[src/rtl/color_region_manager.sv]
// color_region_manager
//   Decodes a UART byte stream into per-region colour writes and split/debug
//   control. It keeps an H_REGIONS x V_REGIONS colour table and mirrors every
//   table write to a configuration sink over a valid/ready handshake. It also
//   drives the registered per-pixel VGA colour.
//
// Ports
//   Clk, rst                   clock, synchronous active-high reset
//   Empty, Rd_En, RXD_Data     FWFT RX FIFO (byte valid whenever Empty=0)
//   C_Rdy, C_Valid, C_Addr,
//   C_Data                     configuration write handshake
//   HSync, VSync, Pixel_En     line start, frame start, pixel strobe
//   Data_VGA                   pixel colour, one cycle after Pixel_En
//   Config_Status              FSM state (IDLE=0, WAIT_DATA=1, WRITE=2)
//   Config_Notification_Valid  pulse in the cycle a table write completes
//   Config_Error, Error_Valid  last error code, one-cycle error pulse
//   Split_State                {Debug, H_Split, V_Split}
module color_region_manager #(
  parameter int H_REGIONS    = 2,
  parameter int V_REGIONS    = 2,
  parameter int H_ACTIVE     = 640,
  parameter int V_ACTIVE     = 480,
  parameter int C_ADDR_WIDTH = 6,
  parameter int TIMEOUT      = 1024,
  parameter int COLOR_WIDTH  = 6
) (
  input  logic                    Clk,
  input  logic                    rst,
  input  logic                    Empty,
  output logic                    Rd_En,
  input  logic [7:0]              RXD_Data,
  input  logic                    C_Rdy,
  output logic                    C_Valid,
  output logic [C_ADDR_WIDTH-1:0] C_Addr,
  output logic [COLOR_WIDTH-1:0]  C_Data,
  input  logic                    HSync,
  input  logic                    VSync,
  input  logic                    Pixel_En,
  output logic [COLOR_WIDTH-1:0]  Data_VGA,
  output logic [1:0]              Config_Status,
  output logic                    Config_Notification_Valid,
  output logic [2:0]              Config_Error,
  output logic                    Error_Valid,
  output logic [2:0]              Split_State
);

  localparam int R  = H_REGIONS * V_REGIONS;
  localparam int XW = $clog2(H_ACTIVE + 1);
  localparam int YW = $clog2(V_ACTIVE + 1);
  localparam int TW = (TIMEOUT > 1) ? $clog2(TIMEOUT) : 1;

  typedef enum logic [1:0] {IDLE = 2'd0, WAIT_DATA = 2'd1, WRITE = 2'd2} state_t;

  state_t                   state, state_nxt;
  logic                     pop;
  logic [1:0]               kind;
  logic [5:0]               payload;
  logic                     idx_ok;
  logic                     latch_idx, latch_col, timer_clr, timer_inc;
  logic                     ctl_apply, err_fire, commit;
  logic [2:0]               err_code;
  logic [5:0]               idx_r;
  logic [COLOR_WIDTH-1:0]   col_r;
  logic [TW-1:0]            timer;
  logic                     split_v, split_h, debug;
  logic [XW-1:0]            x;
  logic [YW-1:0]            y;
  logic [COLOR_WIDTH-1:0]   color_tab [64];
  logic [5:0]               idx_p0;
  logic [COLOR_WIDTH-1:0]   pix_p0;

  // Region index of a pixel: count the column/row boundaries already passed.
  // Columns only split when V_Split is set, rows only when H_Split is set.
  function automatic logic [5:0] region_of(input logic [XW-1:0] px,
                                           input logic [YW-1:0] py,
                                           input logic hs, input logic vs);
    int col;
    int row;
    col = 0;
    row = 0;
    for (int k = 1; k < H_REGIONS; k++)
      if (vs && int'(px) >= k * H_ACTIVE / H_REGIONS) col++;
    for (int k = 1; k < V_REGIONS; k++)
      if (hs && int'(py) >= k * V_ACTIVE / V_REGIONS) row++;
    return 6'(row * H_REGIONS + col);
  endfunction

  assign pop     = !rst && !Empty && (state != WRITE);
  assign kind    = RXD_Data[7:6];
  assign payload = RXD_Data[5:0];
  assign idx_ok  = (int'(payload) < R);

  always_ff @(posedge Clk) begin
    if (rst) state <= IDLE;
    else     state <= state_nxt;
  end

  always_comb begin
    state_nxt = state;
    latch_idx = 1'b0;
    latch_col = 1'b0;
    timer_clr = 1'b0;
    timer_inc = 1'b0;
    ctl_apply = 1'b0;
    err_fire  = 1'b0;
    err_code  = 3'd0;
    commit    = 1'b0;
    case (state)
      IDLE: begin
        if (pop) begin
          case (kind)
            2'b00: begin
              if (idx_ok) begin
                latch_idx = 1'b1;
                timer_clr = 1'b1;
                state_nxt = WAIT_DATA;
              end else begin
                err_fire = 1'b1;
                err_code = 3'd3;
              end
            end
            2'b01:   begin err_fire = 1'b1; err_code = 3'd1; end
            2'b10:   begin err_fire = 1'b1; err_code = 3'd5; end
            default: ctl_apply = 1'b1;
          endcase
        end
      end
      WAIT_DATA: begin
        if (pop && kind == 2'b01) begin
          latch_col = 1'b1;
          state_nxt = WRITE;
        end else if (pop && kind == 2'b00) begin
          // Missing data byte: report it, then treat the byte as a fresh header.
          err_fire = 1'b1;
          err_code = 3'd2;
          if (idx_ok) begin
            latch_idx = 1'b1;
            timer_clr = 1'b1;
          end else begin
            state_nxt = IDLE;
          end
        end else if (pop && kind == 2'b10) begin
          err_fire  = 1'b1;
          err_code  = 3'd5;
          state_nxt = IDLE;
        end else begin
          // Control bytes do not restart the data-byte timer.
          ctl_apply = pop;
          if (timer == TW'(TIMEOUT - 1)) begin
            err_fire  = 1'b1;
            err_code  = 3'd4;
            state_nxt = IDLE;
          end else begin
            timer_inc = 1'b1;
          end
        end
      end
      WRITE: begin
        if (C_Rdy) begin
          commit    = 1'b1;
          state_nxt = IDLE;
        end
      end
      default: state_nxt = IDLE;
    endcase
  end

  always_comb begin
    Rd_En                     = pop;
    C_Valid                   = (state == WRITE);
    C_Addr                    = C_ADDR_WIDTH'(idx_r);
    C_Data                    = col_r;
    Config_Status             = state;
    Config_Notification_Valid = (state == WRITE) && C_Rdy && !rst;
  end

  // Stage p0: region lookup from the current pixel counters
  always_comb begin
    idx_p0 = region_of(x, y, split_h, split_v);
    if (x >= XW'(H_ACTIVE) || y >= YW'(V_ACTIVE)) pix_p0 = '0;
    else if (debug)                                pix_p0 = COLOR_WIDTH'(idx_p0);
    else                                           pix_p0 = color_tab[idx_p0];
  end

  // Stage p1: registered state, table and pixel colour
  always_ff @(posedge Clk) begin
    if (rst) begin
      idx_r        <= '0;
      col_r        <= '0;
      timer        <= '0;
      split_v      <= 1'b0;
      split_h      <= 1'b0;
      debug        <= 1'b0;
      Config_Error <= 3'd0;
      Error_Valid  <= 1'b0;
      x            <= '0;
      y            <= '0;
      Data_VGA     <= '0;
      for (int i = 0; i < 64; i++) color_tab[i] <= '0;
    end else begin
      Error_Valid <= err_fire;
      if (err_fire)  Config_Error <= err_code;
      if (latch_idx) idx_r <= payload;
      if (latch_col) col_r <= COLOR_WIDTH'(payload);
      if (timer_clr)      timer <= '0;
      else if (timer_inc) timer <= timer + 1'b1;
      if (ctl_apply) {debug, split_h, split_v} <= payload[2:0];
      if (commit) color_tab[idx_r] <= col_r;
      if (HSync)                     x <= '0;
      else if (Pixel_En && x != '1) x <= x + 1'b1;
      if (VSync)                     y <= '0;
      else if (HSync && y != '1)    y <= y + 1'b1;
      if (Pixel_En) Data_VGA <= pix_p0;
    end
  end

  assign Split_State = {debug, split_h, split_v};

endmodule

[config.mk]
export PLATFORM = asap7
export DESIGN_NAME = color_region_manager
export DESIGN_NICKNAME = d
export VERILOG_FILES = /design/src/rtl/color_region_manager.sv
export SDC_FILE = /design/constraint.sdc
export NUM_CORES = 1
export LEC_CHECK = 0
export BUFFER_PORTS_ARGS = -buffer_cell BUFx4_ASAP7_75t_R
export CORE_MARGIN = 1.5
export CORE_UTILIZATION = 62
export CORNER = BC
export DETAILED_ROUTE_END_ITERATION = 12
export GPL_ROUTABILITY_DRIVEN = 0
export HOLD_SLACK_MARGIN = 3.0
export PLACE_DENSITY = 0.95
export SKIP_LAST_GASP = 1
export SYNTH_ARGS = -nofsm -noshare
export SYNTH_HDL_FRONTEND = slang
export SYNTH_SLANG_ARGS = --single-unit
[constraint.sdc]
# times in ps, capacitances in fF
create_clock -name Clk -period 320 [get_ports Clk]
set_clock_uncertainty 15 [all_clocks]
set_input_delay 16 -clock Clk [delete_from_list [all_inputs] [get_ports Clk]]
set_output_delay 16 -clock Clk [all_outputs]
set_load 3 [all_outputs]
[asap7_excerpts/config.mk]
# Excerpt of asap7/config.mk
# The design's config.mk overrides what is set with ?=.
export DONT_USE_CELLS          = *x1p*_ASAP7* *xp*_ASAP7*
export DONT_USE_CELLS          += SDF* ICG*
export PLACE_DENSITY ?= 0.60
export MIN_ROUTING_LAYER       ?= M2
export MIN_CLK_ROUTING_LAYER   ?= M4
export MAX_ROUTING_LAYER       ?= M7
[asap7_excerpts/tech.lef]
# Excerpt of asap7/lef/asap7_tech_1x_201209.lef
LAYER M1
  TYPE ROUTING ;
  DIRECTION VERTICAL ;
  PITCH 0.036 ;
  WIDTH 0.018 ;
END M1
LAYER M2
  TYPE ROUTING ;
  DIRECTION HORIZONTAL ;
  WIDTH 0.018 ;
  PITCH 0.045 0.036 ;
END M2
LAYER M3
  TYPE ROUTING ;
  DIRECTION VERTICAL ;
  PITCH 0.036 ;
  WIDTH 0.018 ;
END M3
LAYER M4
  TYPE ROUTING ;
  DIRECTION HORIZONTAL ;
  PITCH 0.048 ;
  WIDTH 0.024 ;
END M4
LAYER M5
  TYPE ROUTING ;
  DIRECTION VERTICAL ;
  PITCH 0.048 ;
  WIDTH 0.024 ;
END M5
LAYER M6
  TYPE ROUTING ;
  DIRECTION HORIZONTAL ;
  PITCH 0.064 ;
  WIDTH 0.032 ;
END M6
LAYER M7
  TYPE ROUTING ;
  DIRECTION VERTICAL ;
  PITCH 0.064 ;
  WIDTH 0.032 ;
  TYPE ROUTING ;
  DIRECTION VERTICAL ;
END M7
# Excerpt of asap7/lef/asap7sc7p5t_28_R_1x_220121a.lef
SITE asap7sc7p5t
  CLASS CORE ;
  SIZE 0.054 BY 0.270 ;
END asap7sc7p5t
[asap7_excerpts/setRC.tcl]
# Excerpt of asap7/setRC.tcl
# Resistance in kohm and capacitance in fF, per um of wire. Final timing uses extracted values instead.
set_layer_rc -layer M2 -resistance 4.62311E-02 -capacitance 1.84542E-01
set_layer_rc -layer M3 -resistance 3.63251E-02 -capacitance 1.53955E-01
set_layer_rc -layer M4 -resistance 2.03083E-02 -capacitance 1.89434E-01
set_layer_rc -layer M5 -resistance 1.93005E-02 -capacitance 1.71593E-01
set_layer_rc -layer M6 -resistance 1.18619E-02 -capacitance 1.76146E-01
set_layer_rc -layer M7 -resistance 1.25311E-02 -capacitance 1.47030E-01
set_wire_rc -signal -resistance 3.23151E-02 -capacitance 1.73323E-01
set_wire_rc -clock -resistance 5.13971E-02 -capacitance 1.44549E-01
[asap7_excerpts/cells.lib]
/* Parts of the Liberty data used for synthesis and timing (excerpt, values as in the source).
   Cells: for some kinds of gate, the type with the most instances after synthesis (run 1). Some
   cells of the worst setup path after layout (run 1) are included. Some of that path's arcs have
   their delay table, with only the index points near the path's slews and loads. Where several
   tables fit an arc's edges, the slowest sets its delay; tables that set no delay on this path are
   left out. Further tables are examples, with their first few index points only. All files have the
   units and conditions of the first. Everything else is left out. */
/* asap7/lib/NLDM/asap7sc7p5t_AO_RVT_FF_nldm_211120.lib.gz */
library (asap7sc7p5t_AO_RVT_FF_nldm_211120) {
  delay_model : table_lookup;
  capacitive_load_unit (1,ff);
  leakage_power_unit : "1pW";
  time_unit : "1ps";
  voltage_unit : "1V";
  input_threshold_pct_fall : 50;
  input_threshold_pct_rise : 50;
  nom_temperature : 0;
  nom_voltage : 0.77;
  output_threshold_pct_fall : 50;
  output_threshold_pct_rise : 50;
  slew_lower_threshold_pct_fall : 10;
  slew_lower_threshold_pct_rise : 10;
  slew_upper_threshold_pct_fall : 90;
  slew_upper_threshold_pct_rise : 90;
  operating_conditions (PVT_0P77V_0C) {
    process : 1;
    temperature : 0;
    voltage : 0.77;
  }
  lu_table_template (delay_template_7x7_x1) {
    variable_1 : input_net_transition;
    variable_2 : total_output_net_capacitance;
  }
  cell (AO21x1_ASAP7_75t_R) {
    area : 0.08748;
    pin (Y) {
      direction : output;
      function : "(A1 * A2) + (B)";
      timing () {
        related_pin : "A1";
        timing_sense : positive_unate;
        timing_type : combinational;
        cell_rise (delay_template_7x7_x1) {
          index_1 ("20, 40, 80");
          index_2 ("11.52, 23.04");
          values ( \
            "43.9163, 74.0792", \
            "46.1613, 76.3499", \
            "49.1102, 79.3977" \
          );
        }
      }
    }
    pin (A1) {
      direction : input;
      capacitance : 0.620008;
    }
    pin (A2) {
      direction : input;
      capacitance : 0.634173;
    }
    pin (B) {
      direction : input;
      capacitance : 0.634463;
    }
  }
  cell (AO32x1_ASAP7_75t_R) {
    area : 0.11664;
    pin (Y) {
      direction : output;
      function : "(A1 * A2 * A3) + (B1 * B2)";
      timing () {
        related_pin : "B1";
        timing_sense : positive_unate;
        timing_type : combinational;
        when : "(A1 * A2 * !A3 * B2)";
        cell_rise (delay_template_7x7_x1) {
          index_1 ("10, 20");
          index_2 ("0.72, 1.44");
          values ( \
            "18.3232, 21.0975", \
            "20.9916, 23.7609" \
          );
        }
      }
    }
    pin (A1) {
      direction : input;
      capacitance : 0.555933;
    }
    pin (A2) {
      direction : input;
      capacitance : 0.469737;
    }
    pin (A3) {
      direction : input;
      capacitance : 0.517448;
    }
    pin (B1) {
      direction : input;
      capacitance : 0.485909;
    }
    pin (B2) {
      direction : input;
      capacitance : 0.443089;
    }
  }
}
/* asap7/lib/NLDM/asap7sc7p5t_INVBUF_RVT_FF_nldm_220122.lib.gz */
library (asap7sc7p5t_INVBUF_RVT_FF_nldm_211120) {
  cell (BUFx2_ASAP7_75t_R) {
    area : 0.0729;
    leakage_power () {
      value : 86.9786;
    }
    pin (Y) {
      direction : output;
      function : "A";
    }
    pin (A) {
      direction : input;
      capacitance : 0.577042;
    }
  }
  cell (INVx1_ASAP7_75t_R) {
    area : 0.04374;
    leakage_power () {
      value : 32.6162;
    }
    pin (Y) {
      direction : output;
      function : "!A";
    }
    pin (A) {
      direction : input;
      capacitance : 0.683716;
    }
  }
}
/* asap7/lib/NLDM/asap7sc7p5t_OA_RVT_FF_nldm_211120.lib.gz */
library (asap7sc7p5t_OA_RVT_FF_nldm_211120) {
  cell (OAI21x1_ASAP7_75t_R) {
    area : 0.11664;
    leakage_power () {
      value : 91.5746;
    }
    pin (Y) {
      direction : output;
      function : "(!A1 * !A2) + (!B)";
    }
    pin (A1) {
      direction : input;
      capacitance : 1.23921;
    }
    pin (A2) {
      direction : input;
      capacitance : 1.07892;
    }
    pin (B) {
      direction : input;
      capacitance : 1.37889;
    }
  }
}
/* asap7/lib/NLDM/asap7sc7p5t_SIMPLE_RVT_FF_nldm_211120.lib.gz */
library (asap7sc7p5t_SIMPLE_RVT_FF_nldm_250407) {
  lu_table_template (delay_template_7x7) {
    variable_1 : input_net_transition;
    variable_2 : total_output_net_capacitance;
  }
  cell (AND4x1_ASAP7_75t_R) {
    area : 0.10206;
    pin (Y) {
      direction : output;
      function : "(A * B * C * D)";
      timing () {
        related_pin : "D";
        timing_sense : positive_unate;
        timing_type : combinational;
        cell_fall (delay_template_7x7) {
          index_1 ("80, 160");
          index_2 ("1.44, 2.88");
          values ( \
            "29.1574, 32.8986", \
            "37.4729, 41.4038" \
          );
        }
      }
    }
    pin (A) {
      direction : input;
      capacitance : 0.65759;
    }
    pin (B) {
      direction : input;
      capacitance : 0.613859;
    }
    pin (C) {
      direction : input;
      capacitance : 0.612111;
    }
    pin (D) {
      direction : input;
      capacitance : 0.630056;
    }
  }
  cell (NOR2x1_ASAP7_75t_R) {
    area : 0.08748;
    pin (Y) {
      direction : output;
      function : "(!A * !B)";
      timing () {
        related_pin : "B";
        timing_sense : negative_unate;
        timing_type : combinational;
        cell_fall (delay_template_7x7) {
          index_1 ("40, 80");
          index_2 ("11.52, 23.04");
          values ( \
            "42.3803, 69.1332", \
            "54.4579, 82.1005" \
          );
        }
      }
    }
    pin (A) {
      direction : input;
      capacitance : 1.08944;
    }
    pin (B) {
      direction : input;
      capacitance : 1.10419;
    }
  }
  cell (NOR3x1_ASAP7_75t_R) {
    area : 0.16038;
    pin (Y) {
      direction : output;
      function : "(!A * !B * !C)";
      timing () {
        related_pin : "B";
        timing_sense : negative_unate;
        timing_type : combinational;
        cell_rise (delay_template_7x7) {
          index_1 ("5, 10, 20, 40");
          index_2 ("0.72, 1.44");
          values ( \
            "8.19015, 10.1253", \
            "9.44048, 11.4086", \
            "11.0296, 13.3781", \
            "13.156, 16.0531" \
          );
        }
      }
    }
    pin (A) {
      direction : input;
      capacitance : 1.43523;
    }
    pin (B) {
      direction : input;
      capacitance : 1.39649;
    }
    pin (C) {
      direction : input;
      capacitance : 1.3572;
    }
  }
  cell (OR3x1_ASAP7_75t_R) {
    area : 0.08748;
    cell_leakage_power : 72.8067;
    leakage_power () {
      value : 72.8067;
    }
    pin (Y) {
      direction : output;
      function : "(A) + (B) + (C)";
    }
    pin (A) {
      direction : input;
      capacitance : 0.653695;
    }
    pin (B) {
      direction : input;
      capacitance : 0.613187;
    }
    pin (C) {
      direction : input;
      capacitance : 0.646268;
    }
  }
}
/* asap7/lib/NLDM/asap7sc7p5t_SEQ_RVT_FF_nldm_220123.lib */
library (asap7sc7p5t_SEQ_RVT_FF_nldm_220123) {
  lu_table_template (delay_template_7x7) {
    variable_1 : input_net_transition;
    variable_2 : total_output_net_capacitance;
  }
  power_lut_template (passive_power_template_7x1) {
    variable_1 : input_transition_time;
  }
  cell (DFFHQNx1_ASAP7_75t_R) {
    area : 0.2916;
    leakage_power () {
      value : 150.698;
    }
    pin (QN) {
      direction : output;
      function : "IQN";
      timing () {
        related_pin : "CLK";
        timing_sense : non_unate;
        timing_type : rising_edge;
        cell_rise (delay_template_7x7) {
          index_1 ("10, 20, 40, 80");
          index_2 ("2.88, 5.76");
          values ( \
            "44.0722, 53.2093", \
            "46.6707, 55.7888", \
            "50.3807, 59.4977", \
            "55.2055, 64.3239" \
          );
        }
      }
    }
    pin (CLK) {
      direction : input;
      capacitance : 0.52201;
      internal_power () {
        when : "(!D * !QN)";
        fall_power (passive_power_template_7x1) {
          index_1 ("5, 10, 20");
          values ( \
            "0.729938, 0.724046, 0.718802" \
          );
        }
      }
    }
    pin (D) {
      direction : input;
      capacitance : 0.62135;
    }
    ff (IQN,IQNN) {
      clocked_on : "CLK";
      next_state : "!D";
    }
  }
}
== Cells and area after synthesis (run 1), for the excerpt's cell types ==
{| class="wikitable"
|+ Cells by type
! library cell !! count !! area (sq um)
|-
| DFFHQNx1 || 80 || 23.328
|-
| INVx1 || 54 || 2.362
|-
| OAI21x1 || 38 || 4.432
|-
| OR3x1 || 36 || 3.149
|-
| BUFx2 || 30 || 2.187
|-
| NOR2x1 || 17 || 1.487
|-
| AO21x1 || 7 || 0.612
|-
| AND4x1 || 4 || 0.408
|-
| NOR3x1 || 3 || 0.481
|-
| AO32x1 || 2 || 0.233
|-
| types not in the excerpt (22) || 164 || 17.554
|-
| total || 435 || 56.235
|}

== Worst setup path after layout (run 1), arc by arc ==
With extracted wires. A load is pins plus wire; the timer also models wire resistance, so a delay can differ from the table's value at that load.

* Kind: register to register
* Launch clock arrival: 46.3 ps

{| class="wikitable"
|+ Arc by arc
! library cell !! pins !! edge in and out !! wire delay to the input (ps) !! input transition (ps) !! fanout !! load capacitance (fF) !! cell delay (ps)
|-
| DFFHQNx1 || CLK to QN || rise to rise || 0.0 || 27.7 || 6 || 5.10 || 54.9
|-
| AO21x1 || A1 to Y || rise to rise || 0.5 || 39.8 || 11 || 12.32 || 47.3
|-
| NOR2x1 || B to Y || rise to fall || 1.8 || 79.7 || 13 || 13.95 || 59.5
|-
| AND4x1 || D to Y || fall to fall || 0.8 || 84.8 || 1 || 1.52 || 29.8
|-
| NOR3x1 || B to Y || fall to rise || 0.1 || 11.7 || 1 || 0.63 || 9.4
|-
| AO32x1 || B1 to Y || rise to rise || 0.0 || 14.0 || 1 || 0.69 || 19.3
|}

* Arrival time: 269.8 ps
* Data required time: 343.6 ps
* Slack: 73.8 ps

==> flow_metrics.tcl, run 1 <==
set metrics [dict create \
    run_status "finished, final reports clean" \
    drtPass1Iterations 4 \
    grt_pass1_wl_microns 1900 \
    ant_nets 0 \
    hold_class "in -> reg" \
    crit_fanout 13 \
    synth_seq_cells 80 \
    cts_setup_buffers 0 \
    path_depth 5 \
    design.die.area_sq_um 157 \
    fin_crit_ps 246 \
    portBuffers 44 \
    reg2reg_to "Data_VGA[0]" \
    endpoint_kind "register" \
    coreArea_sq_um 87.2 \
    nets 521 \
    reg2reg_depth 5 \
    relSlewSlack_pct 70.5 \
    vias 4226 \
    syn_avg_cell_area_sq_um 0.129 \
    drc 0 \
    critical_path_class "reg -> reg" \
    routedWlPerCell_microns 2.09 \
    max_stage_delay_ps 59 \
    leakage_nw 41.7 \
    final_cells 578 \
    syn_nets 450 \
    ctsLongestPathBuffers 2 \
    cts_buffers 9 \
    cts.sinks 80 \
    num_rows 34 \
    setup_viol 0 \
    pre_cts_slack_ps 74.3 \
    synthFlopType "DFFHQNx1" \
    synth-async-reset-ratio_pct 0 \
    worstPathCellList "AO21x1 > NOR2x1 > AND4x1 > NOR3x1 > AO32x1" \
    cellPowerDensity_nw_per_um2 10700 \
    fmax_mhz 4060 \
    r2r-start "x[8]" \
    period_share_pct 76.9 \
    yosys.area.top_type_share_pct 41.5 \
    yosysTopAreaCell "DFFHQNx1" \
    final-hold-violation-count 0 \
    first_global_vias 3970 \
    track_usage_pct 9.47 \
    cp_top_family "simple AND/OR/NAND/NOR gates" \
    initial_core_util_pct 64.5 \
    fin_ws_ps 73.8 \
    grt-ovfl-total 0 \
    grt_max_degree 34 \
    cts_htree_levels 3 \
    die_h_microns 12.5 \
    r2r_slack_ps 74 \
    diodes 0 \
    area_delta_synth_final_pct 17.1 \
    wl_m2_microns 397 \
    synth.area.top_cells "DFFHQNx1 (41%), OAI21x1 (7.9%), OR3x1 (5.6%), NAND2x1 (4.4%), INVx1 (4.2%)" \
    ctsRootBufferMaster "BUFx2" \
    drt-initial-drc-count 136 \
    cts_tree "built" \
    tns_ps 0 \
    cp.required_ps 344 \
    syn_inst 435 \
    die_w_microns 12.5 \
    insertion_delay_ps 48 \
    whs_path_depth 4 \
    drt-vias-per-instance 7.31 \
    path_clk_slew_ps 30 \
    drive_gt1_share_pct 36.9 \
    setup.worst_path.start_class "register" \
    synth-seq-area-share_pct 41.5 \
    hpwlAfterDp_microns 778 \
    holdPathEnd "y[0]" \
    routed-wl-m3_microns 648 \
    routed-wl-m4_microns 124 \
    synth.cell_area_sq_um 56.2 \
    hp-start "HSync" \
    yosysWarningCount 1 \
    worst_pin_slew_ps 94.4 \
    report.final.slew_viol_count 0 \
    peakVddDrop_mv 3.64 \
    fillCellCount 326 \
    crit_slowest_cell "NOR2x1" \
    startpoint "x[8]" \
    dp_cells 519 \
    drv_cap 0 \
    worst_ep_arrival_time_ps 270 \
    rsz0062_at_grt "false" \
    ioPinCount 45 \
    yosysUniqueCellTypes 32 \
    wirelength_microns 1210 \
    path_buf_inv 0 \
]
[final cells by class]
class	instances	area (sq um)	share of cell area, %
clock buffer	13	1.79	2.72
tap	68	1.98	3.01
clock inverter	2	0.175	0.266
timing repair buffer	90	7.87	12.0
sequential	80	23.3	35.4
multi-input combinational	269	28.2	42.9
inverter	56	2.48	3.76
[power breakdown]
group | switching (mW) | internal [mW]
combinational | 0.0234 | 0.0222
sequential | 0.00254 | 0.377
clock | 0.136 | 0.147
total | 0.162 | 0.546
[per-stage QoR]
stage                     hold slack, ps  power [mW]  instance area (sq um)  util, %
after floorplan                     5.14       0.417                   56.2        -
after global placement              25.9       0.429                   60.7     69.6
after detailed placement            25.8       0.429                   60.7     69.6
after CTS                           3.19       0.704                   65.7     75.3
after global routing                3.16       0.720                   65.9     75.5
final                               5.65       0.708                   65.9     75.5
[placed cells by master, fill, tap and decap left out, drive strengths merged, types with 15 or more instances in the layout]
cell	netlist	layout
OR3	36	36
DFFHQN	80	80
OA21	15	15
OAI21	38	38
NOR2	17	17
AND2	16	16
INV	56	58
OA211	19	19
AND3	26	26
BUF	30	103
NAND2	28	28
[kinds of logic (layout without fill, tap and decap cells)]
kind of cell | after synthesis | in the layout | share of synthesized area (%)
AND/OR/NAND/NOR | 157 | 157 | 25.8
flip-flops | 80 | 80 | 41.5
XOR/XNOR | 12 | 12 | 3.42
buffers and inverters | 86 | 161 | 8.30
AO/OA/AOI/OAI | 100 | 100 | 21.0
[worst reg2reg max path, stage delays in order (launching register included)]
cell and delay [ps]:
DFFHQNx1 55, AO21x1 48, NOR2x1 61, AND4x1 31
NOR3x1 10, AO32x1 19
[state kept, by name, indices dropped and copies added (netlist names)]
name / flops
Config_Status: 2
Error_Valid: 1
y: 9
C_Data: 6
split_v: 1
Config_Error: 3
x: 10
C_Addr: 6
debug: 1
color_tab: 24
timer: 10
Data_VGA: 6
split_h: 1
[synth_stat cells, types with 2 or more instances]
library cell	count
DFFHQNx1	80
INVx1	54
OAI21x1	38
OR3x1	36
BUFx2	30
NAND2x1	28
AND3x1	26
OA211x2	19
NOR2x1	17
AND2x2	16
OA21x2	15
XNOR2x2	10
OR4x1	9
AOI21x1	8
OR2x2	8
AO21x1	7
AO33x2	5
AND4x1	4
AND5x1	4
NOR3x1	3
AND4x2	2
AO32x1	2
AOI211x1	2
INVx2	2
OR5x1	2
XOR2x2	2
[worst max-delay path by stage]
stage | endpoint | slack (ps)
2_1_floorplan | Config_Error[2] | 110
3_3_place_gp | Data_VGA[0] | 79
3_5_place_dp | Data_VGA[0] | 74
4_1_cts | Data_VGA[1] | 75
5_1_grt | Data_VGA[0] | 66
6_report | Data_VGA[0] | 74
[layer usage]
layer  vias up  share of wire, %  GRT usage (%)
M4          42                10           2.85
M1        1626                 -              -
M7           -                 0              0
M2        2261                33           19.6
M3         297                54           20.7
M6           0                 0              0
M5           0               2.9           2.59
[timing repair]
item	4_1_cts	5_1_grt
gates resized for setup	0	0
hold buffers	41	3
endpoints found under the hold margin	64	4
endpoints found under the setup margin	0	0
No activity file was read; power rests on OpenSTA's default activity.
==> inputs of run 2 (changes only) <==
--- a/config.mk
+++ b/config.mk
@@ -7,12 +7,12 @@
 export LEC_CHECK = 0
 export BUFFER_PORTS_ARGS = -buffer_cell BUFx4_ASAP7_75t_R
 export CORE_MARGIN = 1.5
-export CORE_UTILIZATION = 62
+export CORE_UTILIZATION = 59
 export CORNER = BC
 export DETAILED_ROUTE_END_ITERATION = 12
 export GPL_ROUTABILITY_DRIVEN = 0
 export HOLD_SLACK_MARGIN = 3.0
-export PLACE_DENSITY = 0.95
+export PLACE_DENSITY = 0.91
 export SKIP_LAST_GASP = 1
 export SYNTH_ARGS = -nofsm -noshare
 export SYNTH_HDL_FRONTEND = slang
==> constraint.sdc (replaced) <==
# times in ps, capacitances in fF
create_clock -name Clk -period 253 [get_ports Clk]
set_clock_uncertainty 15 [all_clocks]
set_input_delay 12.65 -clock Clk [delete_from_list [all_inputs] [get_ports Clk]]
set_output_delay 12.65 -clock Clk [all_outputs]
set_load 3 [all_outputs]
==> flow_metrics.tcl, run 2 (same netlist as run 1, synthesis figures left out) <==
set metrics [dict create \
    run_status "finished, final reports clean" \
    tns_ps 0 \
    worstPathCellList "OR4x1 > OR5x2 > AOI211x1 > NOR2x1 > AO33x2 > BUFx2" \
    grt-ovfl-total 0 \
    fmax_mhz 4400 \
    insertion_delay_ps 49 \
    wirelength_microns 1090 \
    top_register "color_tab" \
    grt_pass1_wl_microns 1790 \
    setup_viol 0 \
    rsz0062_at_grt "false" \
    hold_class "in -> reg" \
    initial_core_util_pct 61.2 \
    fin_ws_ps 25.6 \
    crit_slowest_cell "OR5x2" \
    final-hold-violation-count 0 \
    area_delta_synth_final_pct 17.6 \
    p_seq_share_pct 56.2 \
    regArea_sq_um 23.3 \
    routedWlPerCell_microns 1.86 \
    drv_cap 0 \
    reg_top3 "color_tab x24, timer x10, x x10" \
    worst_pin_slew_ps 89.1 \
    relSlewSlack_pct 72.2 \
    cts.sinks 80 \
    track_usage_pct 8.17 \
    path_buf_inv 1 \
    cts_tree "built" \
    max_stage_delay_ps 49 \
    ctsRootBufferMaster "BUFx2" \
    worst_ep_arrival_time_ps 263 \
    setup.worst_path.start_class "register" \
    drt-vias-per-instance 7.07 \
    endpoint_kind "register" \
    cellPowerDensity_nw_per_um2 12900 \
    leakage_nw 41.7 \
    multi_input_comb_area_sq_um 28.2 \
    hpwlAfterDp_microns 743 \
    cp.required_ps 289 \
    fillCellCount 403 \
    r2r_slack_ps 26 \
    first_global_vias 3904 \
    vias 4144 \
    startpoint "timer[7]" \
    cts_htree_levels 3 \
    die_h_microns 12.8 \
    postCtsResizedCells 0 \
    dp_cells 523 \
    report.final.slew_viol_count 0 \
    p_int_mw 0.650 \
    final_common_cell "DFFHQNx1" \
    num_rows 35 \
    power_switching_mw 0.204 \
    grt_max_degree 30 \
    coreArea_sq_um 91.9 \
    power_frac_clock_pct 37.0 \
    ioPinCount 45 \
    p_comb_share_pct 6.8 \
    r2r-start "timer[7]" \
    fin_crit_ps 227 \
    drive_gt1_share_pct 37.6 \
    die_w_microns 12.8 \
    critical_path_class "reg -> reg" \
    final_cell_mix "DFFHQNx1 (80), BUFx2 (57), INVx1 (54)" \
    crit_fanout 5 \
    drtPass1Iterations 3 \
    drc 0 \
    ant_nets 0 \
    design.die.area_sq_um 163 \
    switching_share_pct 23.9 \
    peakVddDrop_mv 5.61 \
    largest_reg_flops 24 \
    pre_cts_slack_ps 34.8 \
    path_clk_slew_ps 29 \
    ctsLongestPathBuffers 2 \
    diodes 0 \
    final_cells 586 \
    cts_hold_buffers 48 \
    cts_setup_buffers 0 \
    period_share_pct 89.9 \
    drt-initial-drc-count 71 \
    nets 527 \
    portBuffers 44 \
    cts_buffers 9 \
    hp-start "Empty" \
    cp_top_family "simple AND/OR/NAND/NOR gates" \
]
-- run 2: per-layer routing --
metal	global-route usage [%]	vias up	wire (microns)
M1	-	1638	-
M6	0	0	0
M4	2.97	32	106
M7	0	-	0
M2	17.7	2211	409
M3	17.3	263	554
M5	1.57	0	20
-- run 2: power by group through the flow --
| stage | clock, mW | sequential (mW) | combinational, mW |
|---|---|---|---|
| global placement | 0 | 0.499 | 0.0441 |
| global route | 0.331 | 0.480 | 0.0608 |
| finish | 0.316 | 0.480 | 0.0584 |
| CTS | 0.316 | 0.480 | 0.0576 |
| detailed placement | 0 | 0.499 | 0.0445 |
| floorplan | 0 | 0.498 | 0.0299 |
-- run 2: metrics by stage --
stage               hold slack, ps  instance area (sq um)  power [mW]  utilization [%]
CTS                           3.31                   66.1       0.853             72.0
global placement              14.5                   60.9       0.543             66.3
detailed placement            14.9                   60.9       0.543             66.3
global route                  3.40                   66.1       0.872             72.0
finish                        5.39                   66.1       0.854             72.0
floorplan                     1.79                   56.2       0.528                -
-- run 2: area by class of cell --
class / instances / share of cell area [%]
inverter: 56 / 3.75
sequential: 80 / 35.3
clock buffer: 12 / 2.18
timing repair buffer: 96 / 12.6
multi-input combinational: 269 / 42.7
clock inverter: 3 / 0.375
tap: 70 / 3.09
-- run 2: tightest hold or removal path: stages --
cell	delay, ps
BUFx2	10
BUFx4	18
OR3x1	28
AOI21x1	12
-- run 2: path summary, 6_finish.rpt --
check                                        end  depth (start not counted)
worst min register to register              y[4]                          1
worst max register to register   Config_Error[2]                          6
worst max-delay path             Config_Error[2]                          6
worst min-delay path            Config_Status[0]                          4
==> inputs of run 3 (changes only) <==
--- a/config.mk
+++ b/config.mk
@@ -6,13 +6,13 @@
 export NUM_CORES = 1
 export LEC_CHECK = 0
 export BUFFER_PORTS_ARGS = -buffer_cell BUFx4_ASAP7_75t_R
-export CORE_MARGIN = 1.5
+export CORE_MARGIN = 1
 export CORE_UTILIZATION = 59
 export CORNER = BC
 export DETAILED_ROUTE_END_ITERATION = 12
 export GPL_ROUTABILITY_DRIVEN = 0
 export HOLD_SLACK_MARGIN = 3.0
-export PLACE_DENSITY = 0.91
+export PLACE_DENSITY = 0.82
 export SKIP_LAST_GASP = 1
 export SYNTH_ARGS = -nofsm -noshare
 export SYNTH_HDL_FRONTEND = slang
==> flow_metrics.tcl, run 3 (same netlist as run 1, synthesis figures left out) <==
set metrics [dict create \
    cts.sinks 80 \
    nets 528 \
    ant_nets 0 \
    largest_reg_flops 24 \
    fmax_mhz 4280 \
    critical_path_class "reg -> reg" \
    drc 0 \
    drive_gt1_share_pct 37.8 \
    die_w_microns 11.8 \
    reg2reg_depth 6 \
    pre_cts_slack_ps 33.1 \
    worst_ep_arrival_time_ps 268 \
    ioPinCount 45 \
    period_share_pct 92.3 \
    tns_ps 0 \
    placed_area_sq_um 60.9 \
    cp.required_ps 287 \
    final_cells 588 \
    fin_util_pct 72.2 \
    top_register "color_tab" \
    diodes 0 \
    grt_pass1_wl_microns 1700 \
    insertion_delay_ps 49 \
    initial_core_util_pct 61.2 \
    worst_pin_slew_ps 93.6 \
    relSlewSlack_pct 70.8 \
    setup.worst_path.start_class "register" \
    wirelength_microns 1050 \
    crit_fanout 5 \
    report.final.slew_viol_count 0 \
    r2r-start "timer[7]" \
    num_rows 35 \
    dp_cells 523 \
    peakVddDrop_mv 4.26 \
    final_common_cell "DFFHQNx1" \
    r2r_slack_ps 19 \
    reg_top3 "color_tab x24, timer x10, x x10" \
    coreArea_sq_um 91.9 \
    hold_class "in -> reg" \
    area_delta_synth_final_pct 18.0 \
    hpwlAfterDp_microns 726 \
    fin_ws_ps 19.4 \
    routedWlPerCell_microns 1.78 \
    final_cell_mix "DFFHQNx1 (80), BUFx2 (58), INVx1 (54)" \
    portBuffers 44 \
    final_area_sq_um 66.3 \
    p_total_mw 0.844 \
    design.die.area_sq_um 138 \
    leakage_nw 41.7 \
    cp-endpoint "Config_Error[2]" \
    cellPowerDensity_nw_per_um2 12700 \
    path_clk_slew_ps 32 \
    drtPass1Iterations 3 \
    first_global_vias 3713 \
    ctsLongestPathBuffers 2 \
    startpoint "timer[7]" \
    endpoint_kind "register" \
    drt-vias-per-instance 7.06 \
    cts_buffers 9 \
    drv_cap 0 \
    cts_tree "built" \
    fin_hold_ws_ps 9.57 \
    fin_crit_ps 234 \
    cts_htree_levels 3 \
    setup_viol 0 \
    run_status "finished, final reports clean" \
    die_h_microns 11.8 \
    grt_max_degree 29 \
    vias 4153 \
    rsz0062_at_grt "false" \
    reg2reg_to "Config_Error[2]" \
    grt-ovfl-total 0 \
    final-hold-violation-count 0 \
    drt-initial-drc-count 68 \
    track_usage_pct 9.42 \
    ctsRootBufferMaster "BUFx2" \
]
## run 3: cell types whose count changed in the layout (fill, tap and decap cells not counted), sizes merged
| cell | previous run | this run |
|---|---|---|
| CKINVDC | 0 | 1 |
| BUF | 108 | 109 |
## run 3: area by class of cell
class	count	area, sq um
clock buffers	12	1.24
clock inverters	4	0.598
fillers	421	25.5
inverters	56	2.48
multi-input cells	269	28.2
flip-flops and latches	80	23.3
well taps	70	2.04
repair buffers	97	8.41
## run 3: report_power, final
group	internal [mW]	switching (mW)	total [mW]
sequential	0.477	0.00304	0.480
clock	0.124	0.182	0.306
combinational	0.0296	0.0287	0.0583
## run 3: timing repair
| item | in CTS | in global routing |
|---|---|---|
| setup buffers | 0 | 0 |
| hold buffers | 49 | 0 |
| endpoints found under the hold margin | 42 | 0 |
| resized for setup | 0 | 0 |
## run 3: how the worst min path moves through the flow
stage          cells past startpoint               end        start  slack, ps
3_5_place_dp                       2  Config_Status[0]          rst         19
4_1_cts                            5         C_Data[3]  RXD_Data[3]          9
3_3_place_gp                       2  Config_Status[0]          rst         18
6_report                           5         C_Data[4]  RXD_Data[4]         10
2_1_floorplan                      2              x[2]        HSync          2
5_1_grt                            5         C_Data[4]  RXD_Data[4]          7
## run 3: layer usage
metal / routed length [microns] / part of all wire, % / track usage (%)
M2: 395 / 38 / 21.3
M3: 510 / 49 / 18.6
M4: 117 / 11 / 3.68
M5: 27 / 2.6 / 2.45
M6: 0 / 0 / 0
M7: 0 / 0 / 0
## run 3: critical path: stages, from the launching register on
cell      delay (ps)
DFFHQNx1          48
OR4x1             33
OR5x2             50
AOI211x1          20
NOR2x1            18
AO33x2            33
BUFx2             14
